The PDK used here is ASAP7 with modified .lib files: the timing, capacitance and power values were changed, while the .lef, .gds and wire RC files are unchanged. All results below are for the modified .lib, and differ from what the original PDK gives.

File: src/rtl/conv_window_gen.sv
// rtl/conv_window_gen.sv - streaming 3x3 sliding-window generator for 1-bit images
module conv_window_gen #(
  parameter int IMG_W = 28,
  parameter int IMG_H = 28
) (
  input  logic       clk_i,
  input  logic       rst_i,
  input  logic       pix_valid_i,
  input  logic       pix_in_i,
  input  logic       sof_i,
  output logic       win_valid_o,
  output logic [8:0] win_data_o,
  output logic       win_last_o,
  output logic       frame_done_o
);

  localparam int CW = (IMG_W > 1) ? $clog2(IMG_W) : 1;
  localparam int RW = (IMG_H > 1) ? $clog2(IMG_H) : 1;
  localparam logic [CW-1:0] COL_LAST = CW'(IMG_W - 1);
  localparam logic [RW-1:0] ROW_LAST = RW'(IMG_H - 1);

  logic [CW-1:0]    col_q, col_d, cur_col;
  logic [RW-1:0]    row_q, row_d, cur_row;
  logic [IMG_W-1:0] lb1_q, lb2_q;
  logic [8:0]       win_q, win_d;
  logic             complete, last_pix;

  logic             win_valid_q, win_valid_d;
  logic [8:0]       win_data_q, win_data_d;
  logic             win_last_q, win_last_d;

  // Position tracking, window shift and output next-state
  always_comb begin
    col_d       = col_q;
    row_d       = row_q;
    win_d       = win_q;
    complete    = 1'b0;
    last_pix    = 1'b0;
    // sof relocates the accepted pixel to the frame origin, dropping any partial frame
    cur_col     = sof_i ? '0 : col_q;
    cur_row     = sof_i ? '0 : row_q;

    if (pix_valid_i) begin
      if (cur_col == COL_LAST) begin
        col_d = '0;
        row_d = (cur_row == ROW_LAST) ? '0 : cur_row + RW'(1);
      end else begin
        col_d = cur_col + CW'(1);
        row_d = cur_row;
      end

      // Shift left one column; the right column is {row r-2, row r-1, row r}
      for (int i = 0; i < 3; i++) begin
        win_d[3*i]   = win_q[3*i+1];
        win_d[3*i+1] = win_q[3*i+2];
      end
      win_d[2] = lb2_q[cur_col];
      win_d[5] = lb1_q[cur_col];
      win_d[8] = pix_in_i;

      complete = (cur_row >= RW'(2)) && (cur_col >= CW'(2));
      last_pix = complete && (cur_row == ROW_LAST) && (cur_col == COL_LAST);
    end

    win_valid_d = complete;
    win_data_d  = complete ? win_d : win_data_q;
    win_last_d  = last_pix;
  end

  // Counters, window registers and registered outputs
  always_ff @(posedge clk_i or posedge rst_i) begin
    if (rst_i) begin
      col_q       <= '0;
      row_q       <= '0;
      win_q       <= '0;
      win_valid_q <= 1'b0;
      win_data_q  <= '0;
      win_last_q  <= 1'b0;
    end else begin
      col_q       <= col_d;
      row_q       <= row_d;
      win_q       <= win_d;
      win_valid_q <= win_valid_d;
      win_data_q  <= win_data_d;
      win_last_q  <= win_last_d;
    end
  end

  // Line buffers carry no reset: stale contents are never exposed by the c>=2 / r>=2 gate
  always_ff @(posedge clk_i) begin
    if (pix_valid_i) begin
      lb2_q[cur_col] <= lb1_q[cur_col];
      lb1_q[cur_col] <= pix_in_i;
    end
  end

  assign win_valid_o  = win_valid_q;
  assign win_data_o   = win_data_q;
  assign win_last_o   = win_last_q;
  assign frame_done_o = win_last_q;

endmodule

File: config.mk
export PLATFORM = asap7
export DESIGN_NAME = conv_window_gen
export DESIGN_NICKNAME = d
export VERILOG_FILES = /design/src/rtl/conv_window_gen.sv
export SDC_FILE = /design/constraint.sdc
export NUM_CORES = 1
export LEC_CHECK = 0
export BUFFER_PORTS_ARGS = -buffer_cell BUFx2_ASAP7_75t_R
export CAP_MARGIN = 20
export CORE_ASPECT_RATIO = 0.9
export CORE_MARGIN = 1
export CORE_UTILIZATION = 39
export CORNER = TC
export DETAILED_ROUTE_END_ITERATION = 8
export REMOVE_ABC_BUFFERS = 1
export SLEW_MARGIN = 10
export SYNTH_ARGS = -nofsm -noshare
export SYNTH_HDL_FRONTEND = slang
export SYNTH_SLANG_ARGS = --single-unit
export TC_NLDM_LIB_FILES = /design/modified/asap7sc7p5t_AO_RVT_TT_nldm_211120.lib /design/modified/asap7sc7p5t_INVBUF_RVT_TT_nldm_220122.lib /design/modified/asap7sc7p5t_OA_RVT_TT_nldm_211120.lib /design/modified/asap7sc7p5t_SIMPLE_RVT_TT_nldm_211120.lib /design/modified/asap7sc7p5t_SEQ_RVT_TT_nldm_220123.lib
File: constraint.sdc
# times in ps, capacitances in fF
create_clock -name clk_i -period 550 [get_ports clk_i]
set_input_delay 82.5 -clock clk_i [delete_from_list [all_inputs] [get_ports clk_i]]
set_output_delay 82.5 -clock clk_i [all_outputs]
set_load 2 [all_outputs]
File: asap7_excerpts/config.mk
# Excerpt of asap7/config.mk
# The design's config.mk overrides what is set with ?=.
export DONT_USE_CELLS          = *x1p*_ASAP7* *xp*_ASAP7*
export DONT_USE_CELLS          += SDF* ICG*
export IO_PLACER_H             ?= M4
export IO_PLACER_V             ?= M5
export MIN_ROUTING_LAYER       ?= M2
export MIN_CLK_ROUTING_LAYER   ?= M4
export MAX_ROUTING_LAYER       ?= M7
File: asap7_excerpts/tech.lef
# Excerpt of asap7/lef/asap7_tech_1x_201209.lef
LAYER M1
  TYPE ROUTING ;
  DIRECTION VERTICAL ;
  PITCH 0.036 ;
  WIDTH 0.018 ;
END M1
LAYER M2
  TYPE ROUTING ;
  DIRECTION HORIZONTAL ;
  WIDTH 0.018 ;
  PITCH 0.045 0.036 ;
END M2
LAYER M3
  TYPE ROUTING ;
  DIRECTION VERTICAL ;
  PITCH 0.036 ;
  WIDTH 0.018 ;
END M3
LAYER M4
  TYPE ROUTING ;
  DIRECTION HORIZONTAL ;
  PITCH 0.048 ;
  WIDTH 0.024 ;
END M4
LAYER M5
  TYPE ROUTING ;
  DIRECTION VERTICAL ;
  PITCH 0.048 ;
  WIDTH 0.024 ;
END M5
LAYER M6
  TYPE ROUTING ;
  DIRECTION HORIZONTAL ;
  PITCH 0.064 ;
  WIDTH 0.032 ;
END M6
LAYER M7
  TYPE ROUTING ;
  DIRECTION VERTICAL ;
  PITCH 0.064 ;
  WIDTH 0.032 ;
  TYPE ROUTING ;
  DIRECTION VERTICAL ;
END M7
# Excerpt of asap7/lef/asap7sc7p5t_28_R_1x_220121a.lef
SITE asap7sc7p5t
  CLASS CORE ;
  SIZE 0.054 BY 0.270 ;
END asap7sc7p5t
File: asap7_excerpts/setRC.tcl
# Excerpt of asap7/setRC.tcl
# kohm/um and fF/um, for estimates until the routed wires are extracted.
set_layer_rc -layer M2 -resistance 4.62311E-02 -capacitance 1.84542E-01
set_layer_rc -layer M3 -resistance 3.63251E-02 -capacitance 1.53955E-01
set_layer_rc -layer M4 -resistance 2.03083E-02 -capacitance 1.89434E-01
set_layer_rc -layer M5 -resistance 1.93005E-02 -capacitance 1.71593E-01
set_layer_rc -layer M6 -resistance 1.18619E-02 -capacitance 1.76146E-01
set_layer_rc -layer M7 -resistance 1.25311E-02 -capacitance 1.47030E-01
set_wire_rc -signal -resistance 3.23151E-02 -capacitance 1.73323E-01
set_wire_rc -clock -resistance 5.13971E-02 -capacitance 1.44549E-01
File: asap7_excerpts/modified/cells.lib
/* modified .lib (not the original values) */
/* Excerpt of the modified library that the flow read. It holds, for a selection of cell families,
   the type with the most total area after synthesis of the first run. Some cells of the worst setup
   path after layout of the first run are included. Delay tables are given for some arcs of that
   path, cut to the rows and columns near its slews and loads. Where several tables fit an arc's
   edges, the slowest sets its delay; tables that set no delay on this path are left out. The other
   tables are samples, cut to their first index points. Units and nominal conditions, the same in
   each file, are given once. Everything else is left out. */
/* /design/modified/asap7sc7p5t_AO_RVT_TT_nldm_211120.lib (modified) */
library (asap7sc7p5t_AO_RVT_TT_nldm_211120) {
  delay_model : table_lookup;
  capacitive_load_unit (1,ff);
  leakage_power_unit : "1pW";
  time_unit : "1ps";
  voltage_unit : "1V";
  input_threshold_pct_fall : 50;
  input_threshold_pct_rise : 50;
  nom_voltage : 0.7;
  output_threshold_pct_fall : 50;
  output_threshold_pct_rise : 50;
  slew_lower_threshold_pct_fall : 10;
  slew_lower_threshold_pct_rise : 10;
  slew_upper_threshold_pct_fall : 90;
  slew_upper_threshold_pct_rise : 90;
  lu_table_template (delay_template_7x7_x1) {
    variable_1 : input_net_transition;
    variable_2 : total_output_net_capacitance;
  }
  cell (AO21x1_ASAP7_75t_R) {
    area : 0.08748;
    leakage_power () {
      value : 234.173;
    }
    pin (Y) {
      direction : output;
      function : "(A1 * A2) + (B)";
      max_capacitance : 46.08;
    }
    pin (A1) {
      direction : input;
      capacitance : 0.656109;
    }
    pin (A2) {
      direction : input;
      capacitance : 0.672624;
    }
    pin (B) {
      direction : input;
      capacitance : 0.67347;
    }
  }
  cell (AOI22x1_ASAP7_75t_R) {
    area : 0.1458;
    pin (Y) {
      direction : output;
      function : "(!A1 * !B1) + (!A1 * !B2) + (!A2 * !B1) + (!A2 * !B2)";
      max_capacitance : 46.08;
      timing () {
        related_pin : "A1";
        timing_sense : negative_unate;
        timing_type : combinational;
        when : "(A2 * !B1 * B2)";
        cell_rise (delay_template_7x7_x1) {
          index_1 ("10, 20, 40, 80");
          index_2 ("1.44, 2.88, 5.76");
          values ( \
            "21.0006, 28.3385, 42.7852", \
            "25.284, 32.6642, 46.9486", \
            "32.988, 41.2, 55.7633", \
            "43.4124, 54.6225, 72.4052" \
          );
        }
      }
    }
    pin (A1) {
      direction : input;
      capacitance : 1.26408;
    }
    pin (A2) {
      direction : input;
      capacitance : 1.42245;
    }
    pin (B1) {
      direction : input;
      capacitance : 1.1534;
    }
    pin (B2) {
      direction : input;
      capacitance : 1.32319;
    }
  }
}
/* /design/modified/asap7sc7p5t_INVBUF_RVT_TT_nldm_220122.lib (modified) */
library (asap7sc7p5t_INVBUF_RVT_TT_nldm_211120) {
  lu_table_template (delay_template_7x7_x1) {
    variable_1 : input_net_transition;
    variable_2 : total_output_net_capacitance;
  }
  cell (BUFx2_ASAP7_75t_R) {
    area : 0.0729;
    leakage_power () {
      value : 190.996;
    }
    pin (Y) {
      direction : output;
      function : "A";
      max_capacitance : 92.16;
    }
    pin (A) {
      direction : input;
      capacitance : 0.571679;
    }
  }
  cell (BUFx6f_ASAP7_75t_R) {
    area : 0.1458;
    pin (Y) {
      direction : output;
      function : "A";
      max_capacitance : 184.32;
      timing () {
        related_pin : "A";
        timing_sense : positive_unate;
        timing_type : combinational;
        cell_fall (delay_template_7x7_x1) {
          index_1 ("40, 80");
          index_2 ("11.52, 23.04, 46.08");
          values ( \
            "47.9064, 57.5739, 75.8618", \
            "60.3098, 70.2277, 88.637" \
          );
        }
      }
    }
    pin (A) {
      direction : input;
      capacitance : 1.28707;
    }
  }
  cell (INVx1_ASAP7_75t_R) {
    area : 0.04374;
    leakage_power () {
      value : 105.387;
    }
    pin (Y) {
      direction : output;
      function : "!A";
      max_capacitance : 46.08;
      timing () {
        related_pin : "A";
        timing_sense : negative_unate;
        timing_type : combinational;
        cell_rise (delay_template_7x7_x1) {
          index_1 ("5, 10");
          index_2 ("0.72, 1.44, 2.88");
          values ( \
            "9.11744, 12.9905, 20.5597", \
            "11.4832, 15.333, 22.853" \
          );
        }
      }
    }
    pin (A) {
      direction : input;
      capacitance : 0.743914;
    }
  }
}
/* /design/modified/asap7sc7p5t_OA_RVT_TT_nldm_211120.lib (modified) */
library (asap7sc7p5t_OA_RVT_TT_nldm_211120) {
  lu_table_template (delay_template_7x7_x1) {
    variable_1 : input_net_transition;
    variable_2 : total_output_net_capacitance;
  }
  power_lut_template (power_template_7x7_x1) {
    variable_1 : input_transition_time;
    variable_2 : total_output_net_capacitance;
  }
  cell (OA211x2_ASAP7_75t_R) {
    area : 0.11664;
    pin (Y) {
      direction : output;
      function : "(A1 * B * C) + (A2 * B * C)";
      max_capacitance : 92.16;
      timing () {
        related_pin : "B";
        timing_sense : positive_unate;
        timing_type : combinational;
        when : "(A1 * !A2 * C)";
        cell_rise (delay_template_7x7_x1) {
          index_1 ("20, 40");
          index_2 ("1.44, 2.88, 5.76");
          values ( \
            "33.9121, 38.5075, 46.1838", \
            "39.1555, 43.6662, 51.3862" \
          );
        }
      }
    }
    pin (A1) {
      direction : input;
      capacitance : 0.654043;
    }
    pin (A2) {
      direction : input;
      capacitance : 0.692657;
    }
    pin (B) {
      direction : input;
      capacitance : 0.527708;
    }
    pin (C) {
      direction : input;
      capacitance : 0.541968;
    }
  }
  cell (OA21x2_ASAP7_75t_R) {
    area : 0.10206;
    leakage_power () {
      value : 359.2;
    }
    pin (Y) {
      direction : output;
      function : "(A1 * B) + (A2 * B)";
      max_capacitance : 92.16;
      internal_power () {
        related_pin : "B";
        when : "(!A1 * A2)";
        rise_power (power_template_7x7_x1) {
          index_1 ("5, 10, 20");
          index_2 ("1.44, 2.88");
          values ( \
            "0.238568, 0.250097", \
            "0.233482, 0.244664", \
            "0.227735, 0.232911" \
          );
        }
      }
    }
    pin (A1) {
      direction : input;
      capacitance : 0.743277;
    }
    pin (A2) {
      direction : input;
      capacitance : 0.783754;
    }
    pin (B) {
      direction : input;
      capacitance : 0.767356;
    }
  }
}
/* /design/modified/asap7sc7p5t_SIMPLE_RVT_TT_nldm_211120.lib (modified) */
library (asap7sc7p5t_SIMPLE_RVT_TT_nldm_211120) {
  lu_table_template (delay_template_7x7_x1) {
    variable_1 : input_net_transition;
    variable_2 : total_output_net_capacitance;
  }
  power_lut_template (power_template_7x7_x1) {
    variable_1 : input_transition_time;
    variable_2 : total_output_net_capacitance;
  }
  cell (AND2x2_ASAP7_75t_R) {
    area : 0.08748;
    leakage_power () {
      value : 181.241;
    }
    pin (Y) {
      direction : output;
      function : "(A * B)";
      max_capacitance : 92.16;
      timing () {
        related_pin : "A";
        timing_sense : positive_unate;
        timing_type : combinational;
        cell_rise (delay_template_7x7_x1) {
          index_1 ("5, 10, 20");
          index_2 ("1.44, 2.88");
          values ( \
            "20.6027, 24.4018", \
            "21.8869, 25.6746", \
            "24.3346, 28.1157" \
          );
        }
      }
    }
    pin (A) {
      direction : input;
      capacitance : 0.584824;
    }
    pin (B) {
      direction : input;
      capacitance : 0.63685;
    }
  }
  cell (NAND2x1_ASAP7_75t_R) {
    area : 0.08748;
    leakage_power () {
      value : 144.152;
    }
    pin (Y) {
      direction : output;
      function : "(!A) + (!B)";
      max_capacitance : 46.08;
      timing () {
        related_pin : "A";
        timing_sense : negative_unate;
        timing_type : combinational;
        cell_rise (delay_template_7x7_x1) {
          index_1 ("40, 80");
          index_2 ("0.72, 1.44");
          values ( \
            "31.144, 36.9676", \
            "42.6192, 50.8773" \
          );
        }
      }
      internal_power () {
        related_pin : "B";
        rise_power (power_template_7x7_x1) {
          index_1 ("5, 10");
          index_2 ("0.72, 1.44, 2.88");
          values ( \
            "0.201651, 0.209672, 0.216169", \
            "0.193718, 0.200002, 0.207272" \
          );
        }
      }
    }
    pin (A) {
      direction : input;
      capacitance : 0.980281;
    }
    pin (B) {
      direction : input;
      capacitance : 0.980428;
    }
  }
  cell (NOR2x1_ASAP7_75t_R) {
    area : 0.08748;
    leakage_power () {
      value : 150.175;
    }
    pin (Y) {
      direction : output;
      function : "(!A * !B)";
      max_capacitance : 46.08;
      timing () {
        related_pin : "A";
        timing_sense : negative_unate;
        timing_type : combinational;
        cell_rise (delay_template_7x7_x1) {
          index_1 ("5, 10, 20");
          index_2 ("0.72, 1.44, 2.88");
          values ( \
            "10.0658, 13.1087, 19.1032", \
            "11.6966, 14.7635, 20.7891", \
            "14.2857, 17.6984, 23.7564" \
          );
        }
      }
    }
    pin (A) {
      direction : input;
      capacitance : 0.951292;
    }
    pin (B) {
      direction : input;
      capacitance : 0.966321;
    }
  }
  cell (OR3x1_ASAP7_75t_R) {
    area : 0.08748;
    leakage_power () {
      value : 154.107;
    }
    pin (Y) {
      direction : output;
      function : "(A) + (B) + (C)";
      max_capacitance : 46.08;
      timing () {
        related_pin : "A";
        timing_sense : positive_unate;
        timing_type : combinational;
        cell_rise (delay_template_7x7_x1) {
          index_1 ("5, 10, 20");
          index_2 ("0.72, 1.44");
          values ( \
            "22.3519, 27.4932", \
            "25.1671, 30.2986", \
            "29.9971, 35.1411" \
          );
        }
      }
    }
    pin (A) {
      direction : input;
      capacitance : 0.715726;
    }
    pin (B) {
      direction : input;
      capacitance : 0.669205;
    }
    pin (C) {
      direction : input;
      capacitance : 0.669551;
    }
  }
  cell (TIEHIx1_ASAP7_75t_R) {
    area : 0.04374;
    leakage_power () {
      value : 0.938211;
    }
    pin (H) {
      direction : output;
      function : "1";
    }
  }
  cell (XNOR2x2_ASAP7_75t_R) {
    area : 0.16038;
    leakage_power () {
      value : 321.69;
    }
    pin (Y) {
      direction : output;
      function : "(A * B) + (!A * !B)";
      max_capacitance : 92.16;
      timing () {
        related_pin : "A";
        timing_sense : positive_unate;
        timing_type : combinational;
        when : "B";
        cell_rise (delay_template_7x7_x1) {
          index_1 ("5, 10");
          index_2 ("1.44, 2.88, 5.76");
          values ( \
            "22.5675, 26.3761, 32.9167", \
            "23.7574, 27.5655, 34.1074" \
          );
        }
      }
    }
    pin (A) {
      direction : input;
      capacitance : 1.02129;
    }
    pin (B) {
      direction : input;
      capacitance : 0.987365;
    }
  }
}
/* /design/modified/asap7sc7p5t_SEQ_RVT_TT_nldm_220123.lib (modified) */
library (asap7sc7p5t_SEQ_RVT_TT_nldm_220123) {
  lu_table_template (delay_template_7x7) {
    variable_1 : input_net_transition;
    variable_2 : total_output_net_capacitance;
  }
  power_lut_template (passive_power_template_7x1) {
    variable_1 : input_transition_time;
  }
  cell (DFFASRHQNx1_ASAP7_75t_R) {
    area : 0.37908;
    pin (QN) {
      direction : output;
      function : "IQN";
      max_capacitance : 46.08;
      timing () {
        related_pin : "CLK";
        timing_sense : non_unate;
        timing_type : rising_edge;
        cell_fall (delay_template_7x7) {
          index_1 ("20, 40, 80, 160");
          index_2 ("0.72, 1.44");
          values ( \
            "97.5548, 107.469", \
            "107.173, 117.099", \
            "121.112, 131.07", \
            "140.265, 150.149" \
          );
        }
      }
    }
    pin (CLK) {
      direction : input;
      capacitance : 0.64343;
    }
    pin (D) {
      direction : input;
      capacitance : 0.780734;
    }
    pin (RESETN) {
      direction : input;
      capacitance : 1.02831;
    }
    pin (SETN) {
      direction : input;
      capacitance : 1.50044;
    }
    ff (IQN,IQNN) {
      clear : "!SETN";
      clocked_on : "CLK";
      next_state : "!D";
      preset : "!RESETN";
    }
  }
  cell (DFFHQNx1_ASAP7_75t_R) {
    area : 0.2916;
    leakage_power () {
      value : 277.982;
    }
    pin (QN) {
      direction : output;
      function : "IQN";
      max_capacitance : 46.08;
    }
    pin (CLK) {
      direction : input;
      capacitance : 0.659883;
      internal_power () {
        when : "(!D * !QN)";
        fall_power (passive_power_template_7x1) {
          index_1 ("5, 10, 20");
          values ( \
            "1.1362, 1.1294, 1.11772" \
          );
        }
      }
    }
    pin (D) {
      direction : input;
      capacitance : 0.776763;
    }
    ff (IQN,IQNN) {
      clocked_on : "CLK";
      next_state : "!D";
    }
  }
}
Results with the modified .lib:
Yosys cells after proc, flatten, opt, wreduce, memory -nomap -nowiden
Cells that the tools add are included.
- register bits after elaboration: 86
- bits of input ports: 5
- $add $sub $neg: 2
- $lt $le $gt $ge: 4
- eq/ne operators: 2
- multiplexer cells: 16
- reductions and logical operators: 4
- operators by type and width (kind ; number):
    28-bit bitwise mux ; 2
    5-bit two-way mux ; 5
    5-bit by 1-bit adder with 5-bit output, second input constant ; 2
    1-bit binary-select mux with 5-bit select ; 2
    5-bit == test, second input constant ; 2
    5-bit by 2-bit greater-or-equal comparator with 1-bit output, second input constant ; 2
    9-bit two-way mux ; 1
    5-bit by 6-bit less-than comparator with 1-bit output, second input constant ; 1
    1-bit demux with 5-bit select ; 1
    5-bit by 1-bit greater-or-equal comparator with 1-bit output, second input constant ; 1
    1-bit two-way mux ; 5
    1-bit logical AND ; 4

Depth between registers and ports, before layout
Gate-level depths: netlist of the first run.
- depth in word-level cells: 6
- mapped depth: 9
- gate-level depth less buffers: 6

Worst setup path before layout of the first run
Ideal clock, no wire load.
- kind: register to register
- start: register col_q[0]
- end: register win_q[5]
- arrival: 425.2 ps
- data required time: 512.1 ps
- setup slack: 87.0 ps
- stages on the path, launching flop included: 10
- period minus slack after synthesis: 463.0 ps
- cells stage by stage: DFFASRHQNx1 > BUFx6f > BUFx12f > OR3x1 > OA21x2 > OA22x2 > AO221x1 > AOI22x1 > BUFx6f > AO21x2
- cells in the longest elaborated chain, start to end: 4
- RTL lines (what ; RTL line ; source):
    from (decl) ; 22 ; logic [CW-1:0] col_q, col_d, cur_col;
    from (signal assigned) ; 80 ; col_q <= col_d;
    5-bit two-way mux ; 40 ; cur_col = sof_i ? '0 : col_q;
    1-bit binary-select mux with 5-bit select ; 58 ; win_d[5] = lb1_q[cur_col];
    1-bit two-way mux (implied by the code) ; 58 ;
    9-bit two-way mux ; 43 ; if (pix_valid_i) begin
    named net win_d[5] ; 25 ; logic [8:0] win_q, win_d;
    to (signal assigned) ; 82 ; win_q <= win_d;
    to (decl) ; 25 ;
The timed path passes the listed nets, and every way through them passes these cells. The select of a mux whose other input is x is not followed.
A chain may end at the register's enable or synchronous reset.

Final worst setup path of the first run
Ends and elaborated chain as after synthesis.

Use of the excerpt's cells after synthesis of the first run
- cells by type (cell type ; number ; area (um^2)):
    DFFHQNx1 ; 56 ; 16.330
    DFFASRHQNx1 ; 30 ; 11.372
    OA21x2 ; 50 ; 5.103
    NAND2x1 ; 54 ; 4.724
    AO21x1 ; 48 ; 4.199
    NOR2x1 ; 42 ; 3.674
    AND2x2 ; 24 ; 2.100
    INVx1 ; 39 ; 1.706
    OA211x2 ; 11 ; 1.283
    OR3x1 ; 13 ; 1.137
    BUFx2 ; 14 ; 1.021
    BUFx6f ; 6 ; 0.875
    XNOR2x2 ; 1 ; 0.160
    AOI22x1 ; 1 ; 0.146
    TIEHIx1 ; 1 ; 0.044
    types not in the excerpt (22) ; 95 ; 10.848
    all cells ; 485 ; 64.721

Slew, load and delay along the final worst setup path of the first run
Loads are pin plus wire capacitance. Wire resistance can move a delay away from a plain table lookup.
- kind: register to register
- launch clock arrival: 104.8 ps
- arc by arc (cell type ; pins ; edges ; input wire delay (ps) ; slew at the input (ps) ; fanout ; load capacitance (fF) ; arc delay (ps) ; output arrival (ps)):
    DFFASRHQNx1 ; CLK -> QN ; rise -> fall ; 0.0 ; 49.7 ; 1 ; 1.39 ; 119.7 ; 224.6
    BUFx6f ; A -> Y ; fall -> fall ; 0.1 ; 46.1 ; 29 ; 26.07 ; 57.5 ; 282.2
    BUFx3 ; A -> Y ; fall -> fall ; 9.1 ; 61.8 ; 14 ; 12.78 ; 67.2 ; 358.4
    NAND2x1 ; A -> Y ; fall -> rise ; 0.7 ; 51.3 ; 1 ; 0.85 ; 35.6 ; 394.7
    OA211x2 ; B -> Y ; rise -> rise ; 0.1 ; 34.9 ; 1 ; 1.38 ; 37.6 ; 432.4
    OAI21x1 ; A2 -> Y ; rise -> fall ; 0.1 ; 16.9 ; 1 ; 0.63 ; 11.3 ; 443.8
    AO221x1 ; A1 -> Y ; fall -> fall ; 0.0 ; 22.4 ; 1 ; 1.32 ; 45.8 ; 489.6
    AOI22x1 ; A1 -> Y ; fall -> rise ; 0.1 ; 22.8 ; 2 ; 2.13 ; 29.9 ; 519.6
    BUFx6f ; A -> Y ; rise -> rise ; 0.1 ; 38.7 ; 20 ; 18.07 ; 49.9 ; 569.5
    AO21x2 ; A2 -> Y ; rise -> rise ; 2.3 ; 47.8 ; 1 ; 0.81 ; 38.7 ; 610.5
- arrival: 610.6 ps
- data required time: 629.2 ps
- setup slack: 18.7 ps

Results with the modified .lib:
==> summary.md, run 1 <==
| Metric | Value |
|---|---|
| Tightest Pin Transition | `around 230 ps` |
| Switching pwr | `~0.22 mW` |
| # rows | `44` |
| Final Power | `0.892 mW` |
| Sequential-to-total area share from yosys stat | `between 40% and 50%` |
| Crit path DAT | `approximately 610 ps` |
| DIE WIDTH | `15.6 µm` |
| VDD IR max | `2.51 mV` |
| Overflow after GRT | `0` |
| Endpoint, Worst Hold | `col_q[0]` |
| Htree depth | `3` |
| Comb power frac | `24.7%` |
| Worst setup SP type | `flip-flop` |
| Post-Synthesis Cells | `around 490` |
| Die Height | `14.2 µm` |
| RSZ-0062 raised after global routing | `no` |
| Crit Path Class | `reg2reg` |
| R2R Path End | `win_q[5]` |
| Maximum capacitance violations | `0` |
| IO Pins | `17` |
| Worst Hold Launch | `pix_valid_i` |
| Synth Flop Type | `DFFHQNx1` |
| Cells on Worst Hold Path | `2` |
| Reg-to-reg startpoint | `col_q[0]` |
| Power share of the clock group | `21.0%` |
| Final Core Density | `between 40 and 50%` |
| Synthesized area per cell | `approximately 0.13 µm²` |
| Vias in the first global route | `about 3900` |
| M3 Wirelength | `slightly below 600 µm` |
| Die Area | `between 200 and 250 µm²` |
| Clk buf depth | `2` |
| Multi-input logic area | `roughly 32 µm²` |
| Pwr per Cell Area | `about 13000 nW/µm²` |
| Fill cells | `807` |
| Setup TNS | `0 ps` |
| Core outline area | `approximately 160 µm²` |
| Worst slew margin | `between 20% and 30%` |
| PostCTS Resize Cnt | `0` |
| Hpwl dp | `843 µm` |
| TritonCTS buffer count | `9` |
| Reg power frac | `a little over half` |
| Ys async rst share | `between 30% and 40%` |
| Min Tclk post-route | `531 ps` |
| Post-placement worst setup slack | `36.8 ps` |
| Drt total wl | `around 1200 µm` |
| Worst setup EP type | `flip-flop` |
| Synthesis warning total | `1` |
| First-pass GRT wire length | `roughly 2000 µm` |
| CTS tree | `done` |
| Switch share | `between 20% and 30%` |
| Pins over their slew limit | `0` |
| Clk_skew | `9.43 ps` |
| Hold slack | `between 7 and 8 ps` |
| DRT Pass-1 Iters | `4` |
| Post-DR wirelength/cell | `between 1.5 and 2 µm` |
| Gr usage total | `7.14%` |
| Max frequency | `about 1900 MHz` |
| Final setup slack of the worst path | `roughly 19 ps` |
| RePlAce Congestion | `0.568` |
| WL M4 | `between 80 and 90 µm` |
| # DRC | `0` |
| Fin crit share | `a little over nine tenths` |
| Final ANT Viol Nets | `0` |
| Initial Util | `between 40 and 50%` |
| R2R depth | `9` |
| Worst-path maximum fanout | `29` |
| Required time of the critical path | `between 600 and 700 ps` |
| Internal | `between 0.6 and 0.7 mW` |
| Clk root buf | `BUFx4` |
| # clock sinks | `86` |
| Post-Syn Area | `about 65 µm²` |
| P_leak | `between 90 and 100 nW` |
| Critical path startpoint | `col_q[0]` |
| N_diodes | `0` |
| Count of cell types in the netlist | `37` |
| Setup violators final | `0` |
| Worst-Skew Late Latency | `106 ps` |
| Status | `finished, final reports clean` |
| PortBufs | `16` |
| #FFs+latches synth | `86` |
| Largest net degree at the start of global routing | `31` |
| Nets@finish | `approximately 530` |
| Routed via count | `around 4300` |
| Sequential Area | `between 20 and 30 µm²` |
| Area delta synth->final | `9.62%` |
| M2 WL | `roughly 550 µm` |
| Worst R2R Setup Slack | `between 15 and 20 ps` |
| Hold Crit Class | `in2reg` |
| Reg clk slew, reported paths | `a little under 50 ps` |
| Final hold vios | `0` |
| DRT iter0 DRCs | `about 110` |
| Vias per cell | `just under 7` |
| Share of cells above drive strength 1 | `around a third` |
==> worst max path at each step <==
stage / slack [ps] / endpoint
4_1_cts: 27 / win_q[5]
2_1_floorplan: -295 / win_data_o[5]
5_1_grt: 5 / win_q[5]
3_3_place_gp: 43 / win_q[5]
6_report: 19 / win_q[5]
3_5_place_dp: 37 / win_data_o[5]
==> Yosys cell counts, types with 6 or more instances <==
cell type | count | area [µm²]
DFFHQNx1 | 56 | 16.3
NAND2x1 | 54 | 4.72
OA21x2 | 50 | 5.10
AO21x1 | 48 | 4.20
NOR2x1 | 42 | 3.67
INVx1 | 39 | 1.71
DFFASRHQNx1 | 30 | 11.4
AND2x2 | 24 | 2.10
AND3x1 | 14 | 1.22
AO21x2 | 14 | 1.43
BUFx2 | 14 | 1.02
OR3x1 | 13 | 1.14
OA211x2 | 11 | 1.28
AOI21x1 | 8 | 0.933
BUFx3 | 8 | 0.700
OAI21x1 | 8 | 0.933
OR2x2 | 8 | 0.700
AND4x1 | 7 | 0.714
BUFx6f | 6 | 0.875
==> logic make-up after synthesis <==
logic type | synth area share [%]
other | 0.0676
DFF | 42.8
xor gates and xnor gates | 0.248
and+or+nand+nor | 23.0
buffers and inverters | 7.95
AOI/OAI and AO/OA | 25.9
==> per-stage QoR <==
stage,std cells,cell area [µm²]
finish,621,70.9
global route,621,70.9
CTS,621,70.9
detailed placement,604,68.2
global placement,604,68.2
floorplan,481,62.7
==> what timing repair did <==
| item | CTS | global route |
|---|---|---|
| endpoints found under the hold margin | 10 | 0 |
| hold buffers | 1 | 0 |
| setup buffers | 0 | 0 |
==> power by group through the flow <==
stage,combinational [mW],clock [mW],sequential [mW]
3_3_place_gp,0.219,0,0.501
5_1_grt,0.229,0.196,0.488
3_5_place_dp,0.220,0,0.501
6_report,0.220,0.188,0.485
2_1_floorplan,0.168,0,0.504
4_1_cts,0.221,0.189,0.485
==> worst max-delay path, stage by stage (launching register included) <==
cell and delay, ps:
DFFASRHQNx1 120, BUFx6f 58, BUFx3 67, NAND2x1 36
OA211x2 38, OAI21x1 11, AO221x1 46, AOI22x1 30
BUFx6f 50, AO21x2 39
==> layout by cell type (no fill, tap or decap), types with 2 or more instances in the layout <==
cell type     count
OA22x2            3
INVx1            38
BUFx3            16
DFFASRHQNx1      30
BUFx6f            3
OR4x1             2
AO221x1           2
OR3x1            13
AO32x1            2
NOR2x1           42
DFFHQNx1         56
OAI21x1           8
TIEHIx1          30
NAND2x1          54
AO21x1           48
INVx2             3
BUFx2            17
CKINVDCx5p33      2
AND3x1           14
OA211x2          11
AND2x2           24
AOI21x1           8
BUFx4             9
AO21x2           14
AOI211x1          3
INVx4             2
OAI22x1           3
OA21x2           50
AND4x1            7
OR2x2             8
==> cell type report <==
type	count	share of cell area [%]
clock buffer	10	1.91
clock inverter	6	1.79
inverter	41	2.59
multi-input combinational	324	44.9
sequential	86	39.0
tap	88	3.62
tie	30	1.85
timing repair buffer	36	4.34
==> sequential cells by signal, indices dropped and copies added (netlist names) <==
signal,cells
lb1_q,28
lb2_q,28
win_data_o,9
win_q,9
col_q,5
row_q,5
frame_done_o,1
win_valid_o,1
==> routing by layer <==
metal  share of wire (%)  track usage, %
M7                     0               0
M6                     0               0
M5                   1.5            1.72
M4                   6.9            2.11
M3                    47            13.5
M2                    44            17.5
No activity file was read; power rests on OpenSTA's default activity.
==> run 2: changes to the inputs <==
- HOLD_SLACK_MARGIN: default -> 6.0
- RECOVER_POWER: default -> 25
Results with the modified .lib:
==> run 2 against run 1 <==
  * The run now ends with slew limit unresolved
  * First-iteration DRC count is 4.7% higher
  * Power hardly changed
  * Maximum frequency fell by 0.28%
  * Critical endpoint unchanged
  * Highest routed layer unchanged
==> summary.md, run 2 (synthesis gave the netlist of run 1 again) <==
| Metric | Value |
|---|---|
| Largest regs | `lb1_q (28), lb2_q (28)` |
| VDD IR max | `2.51 mV (about the same)` |
| Placed Area | `68.2 µm² (unchanged)` |
| Grt peak-use layer | `M2` |
| Most frequent cells in the layout | `56 x DFFHQNx1, 54 x NAND2x1, 50 x OA21x2, 48 x AO21x1, 42 x NOR2x1` |
| Routed via count | `4276 (unchanged)` |
| Overflow after GRT | `0 (unchanged)` |
| Pwr per Cell Area | `12600 nW/µm² (about the same)` |
| Largest net degree at the start of global routing | `31 (unchanged)` |
| Hpwl dp | `843 µm (unchanged)` |
| Initial Util | `40.4% (unchanged)` |
| Vias in the first global route | `3875 (+0.077%)` |
| # clock sinks | `86 (unchanged)` |
| Pins over their slew limit | `31 (+31)` |
| Post-CTS setup buffers | `0 (unchanged)` |
| CP bufs+invs | `3 (unchanged)` |
| Placed cell count | `604 (unchanged)` |
| Clk buf depth | `2 (unchanged)` |
| Final ANT Viol Nets | `0 (unchanged)` |
| Worst slew margin | `-37.1% (-66 points)` |
| GR Util M3 | `13.5% (unchanged)` |
| Hold slack | `33.7 ps (+26.5 ps)` |
| Most common cell after layout, fill and taps aside | `DFFHQNx1` |
| Worst-Skew Late Latency | `106 ps (about the same)` |
| PortBufs | `16 (unchanged)` |
| Worst setup SP type | `flip-flop` |
| Worst setup EP type | `flip-flop` |
| Share of cells above drive strength 1 | `31.8% (-0.060 points)` |
| Family with the most delay on the worst path | `buffers and inverters` |
| RePlAce Congestion | `0.568 (unchanged)` |
| Nets@finish | `534 (+0.19%)` |
| IO Pins | `17 (unchanged)` |
| Max incr delay on CP | `120 ps (about the same)` |
| Clk root buf | `BUFx4` |
| Core outline area | `160 µm² (unchanged)` |
| DRT Pass-1 Iters | `3 (-1)` |
| Hold Crit Class | `in2reg` |
| Reg clk slew, reported paths | `50 ps (about the same)` |
| Fill cells | `810 (+0.37%)` |
| Min Tclk post-route | `533 ps (+1.52 ps)` |
| Sequential Area | `27.7 µm² (unchanged)` |
| Worst-path maximum fanout | `29 (unchanged)` |
| P_leak | `91.7 nW (about the same)` |
| Clk_skew | `9.23 ps (-0.203 ps)` |
| Drt total wl | `1240 µm (about the same)` |
| Fin crit share | `96.9% (+0.28 points)` |
| First-pass GRT wire length | `1990 µm (+0.10%)` |
| Die Height | `14.2 µm (unchanged)` |
| Required time of the critical path | `629 ps (about the same)` |
| CTS tree | `done` |
| Max frequency | `1880 MHz (-0.28%)` |
| # DRC | `0 (unchanged)` |
| Tightest Pin Transition | `439 ps (+212 ps)` |
| Non-Filler Instances | `622 (+0.16%)` |
| PostCTS Resize Cnt | `0 (unchanged)` |
| Gr usage total | `7.14% (about the same)` |
| Cell mode on critical path | `BUFx6f` |
| Vias per cell | `6.87 (-0.16%)` |
| M2 usage | `17.5% (about the same)` |
| Cells along the critical path | `BUFx6f > BUFx3 > NAND2x1 > OA211x2 > OAI21x1 > AO221x1 > AOI22x1 > BUFx6f > AO21x2` |
| Crit path DAT | `612 ps (+2 ps)` |
| M4 Usage GRT | `2.11% (unchanged)` |
| Post-DR wirelength/cell | `1.99 µm (about the same)` |
| Final hold vios | `0 (unchanged)` |
| Area delta synth->final | `9.71% (about the same)` |
| # rows | `44 (unchanged)` |
| Setup violators final | `0 (unchanged)` |
| Failing checks | `slew limit` |
| TritonCTS buffer count | `9 (unchanged)` |
| DRT iter0 DRCs | `112 (+4.7%)` |
| N_diodes | `0 (unchanged)` |
| Multi-input logic area | `31.8 µm² (unchanged)` |
| Design area | `71.0 µm² (about the same)` |
| CP max-delay cell | `DFFASRHQNx1` |
| RSZ-0062 raised after global routing | `no` |
| Htree depth | `3 (unchanged)` |
| Crit Path Class | `reg2reg` |
| Status | `complete, but fails checks` |
| DIE WIDTH | `15.6 µm (unchanged)` |
| Die Area | `222 µm² (unchanged)` |
| Maximum capacitance violations | `0 (unchanged)` |
[run 2: through the flow]
stage	setup WS [ps]	util (%)	power [mW]	TNS, ps
final	17.1	44.3	0.893	0
after global routing	5.44	44.3	0.913	0
after CTS	27.1	44.3	0.895	0
after detailed placement	36.8	42.6	0.721	0
after global placement	42.9	42.6	0.720	0
after floorplan	-295	-	0.672	-10228
[run 2: cell type report]
| cell class | count | share of cell area, % |
|---|---|---|
| repair buffers | 37 | 4.44 |
| clock inverters | 6 | 1.79 |
| well taps | 88 | 3.61 |
| flip-flops and latches | 86 | 39.0 |
| inverters | 41 | 2.57 |
| tie cells | 30 | 1.85 |
| clock buffers | 10 | 1.91 |
| multi-input cells | 324 | 44.8 |
[run 2: report_power, final]
group / internal, mW / leakage [nW] / total [mW] / switching [mW]
Clock: 0.0948 / 4.14 / 0.187 / 0.0927
Combinational: 0.125 / 66.7 / 0.220 / 0.0955
Sequential: 0.456 / 20.9 / 0.485 / 0.0284
[run 2: final timing paths]
path	startpoint	to	slack, ps	depth (start not counted)
max	col_q[0]	win_q[5]	17	9
min	pix_valid_i	col_q[0]	34	3
max reg2reg	col_q[0]	win_q[5]	17	9
min reg2reg	win_q[0]	win_q[0]	94	1
max in group asynchronous	rst_i	win_q[5]	387	3
min in group asynchronous	rst_i	row_q[4]	74	3
[run 2: worst register-to-register path: stages (launching register included)]
cell and delay (ps):
DFFASRHQNx1 120, BUFx6f 57, BUFx3 79, NAND2x1 36
OA211x2 38, OAI21x1 11, AO221x1 46, AOI22x1 30
BUFx6f 50, AO21x2 41
[run 2: timing repair]
item                                    CTS  global route
endpoints found under the setup margin    0             0
hold endpoints to repair                 31             0
hold buffers                              2             0
[run 2: routing by layer]
layer | part of all wire (%) | routed length, µm | up-vias
M7 | 0 | 0 | -
M6 | 0 | 0 | 0
M5 | 1.5 | 18 | 0
M4 | 7.0 | 87 | 24
M3 | 48 | 589 | 204
M2 | 44 | 543 | 2363
M1 | - | - | 1685
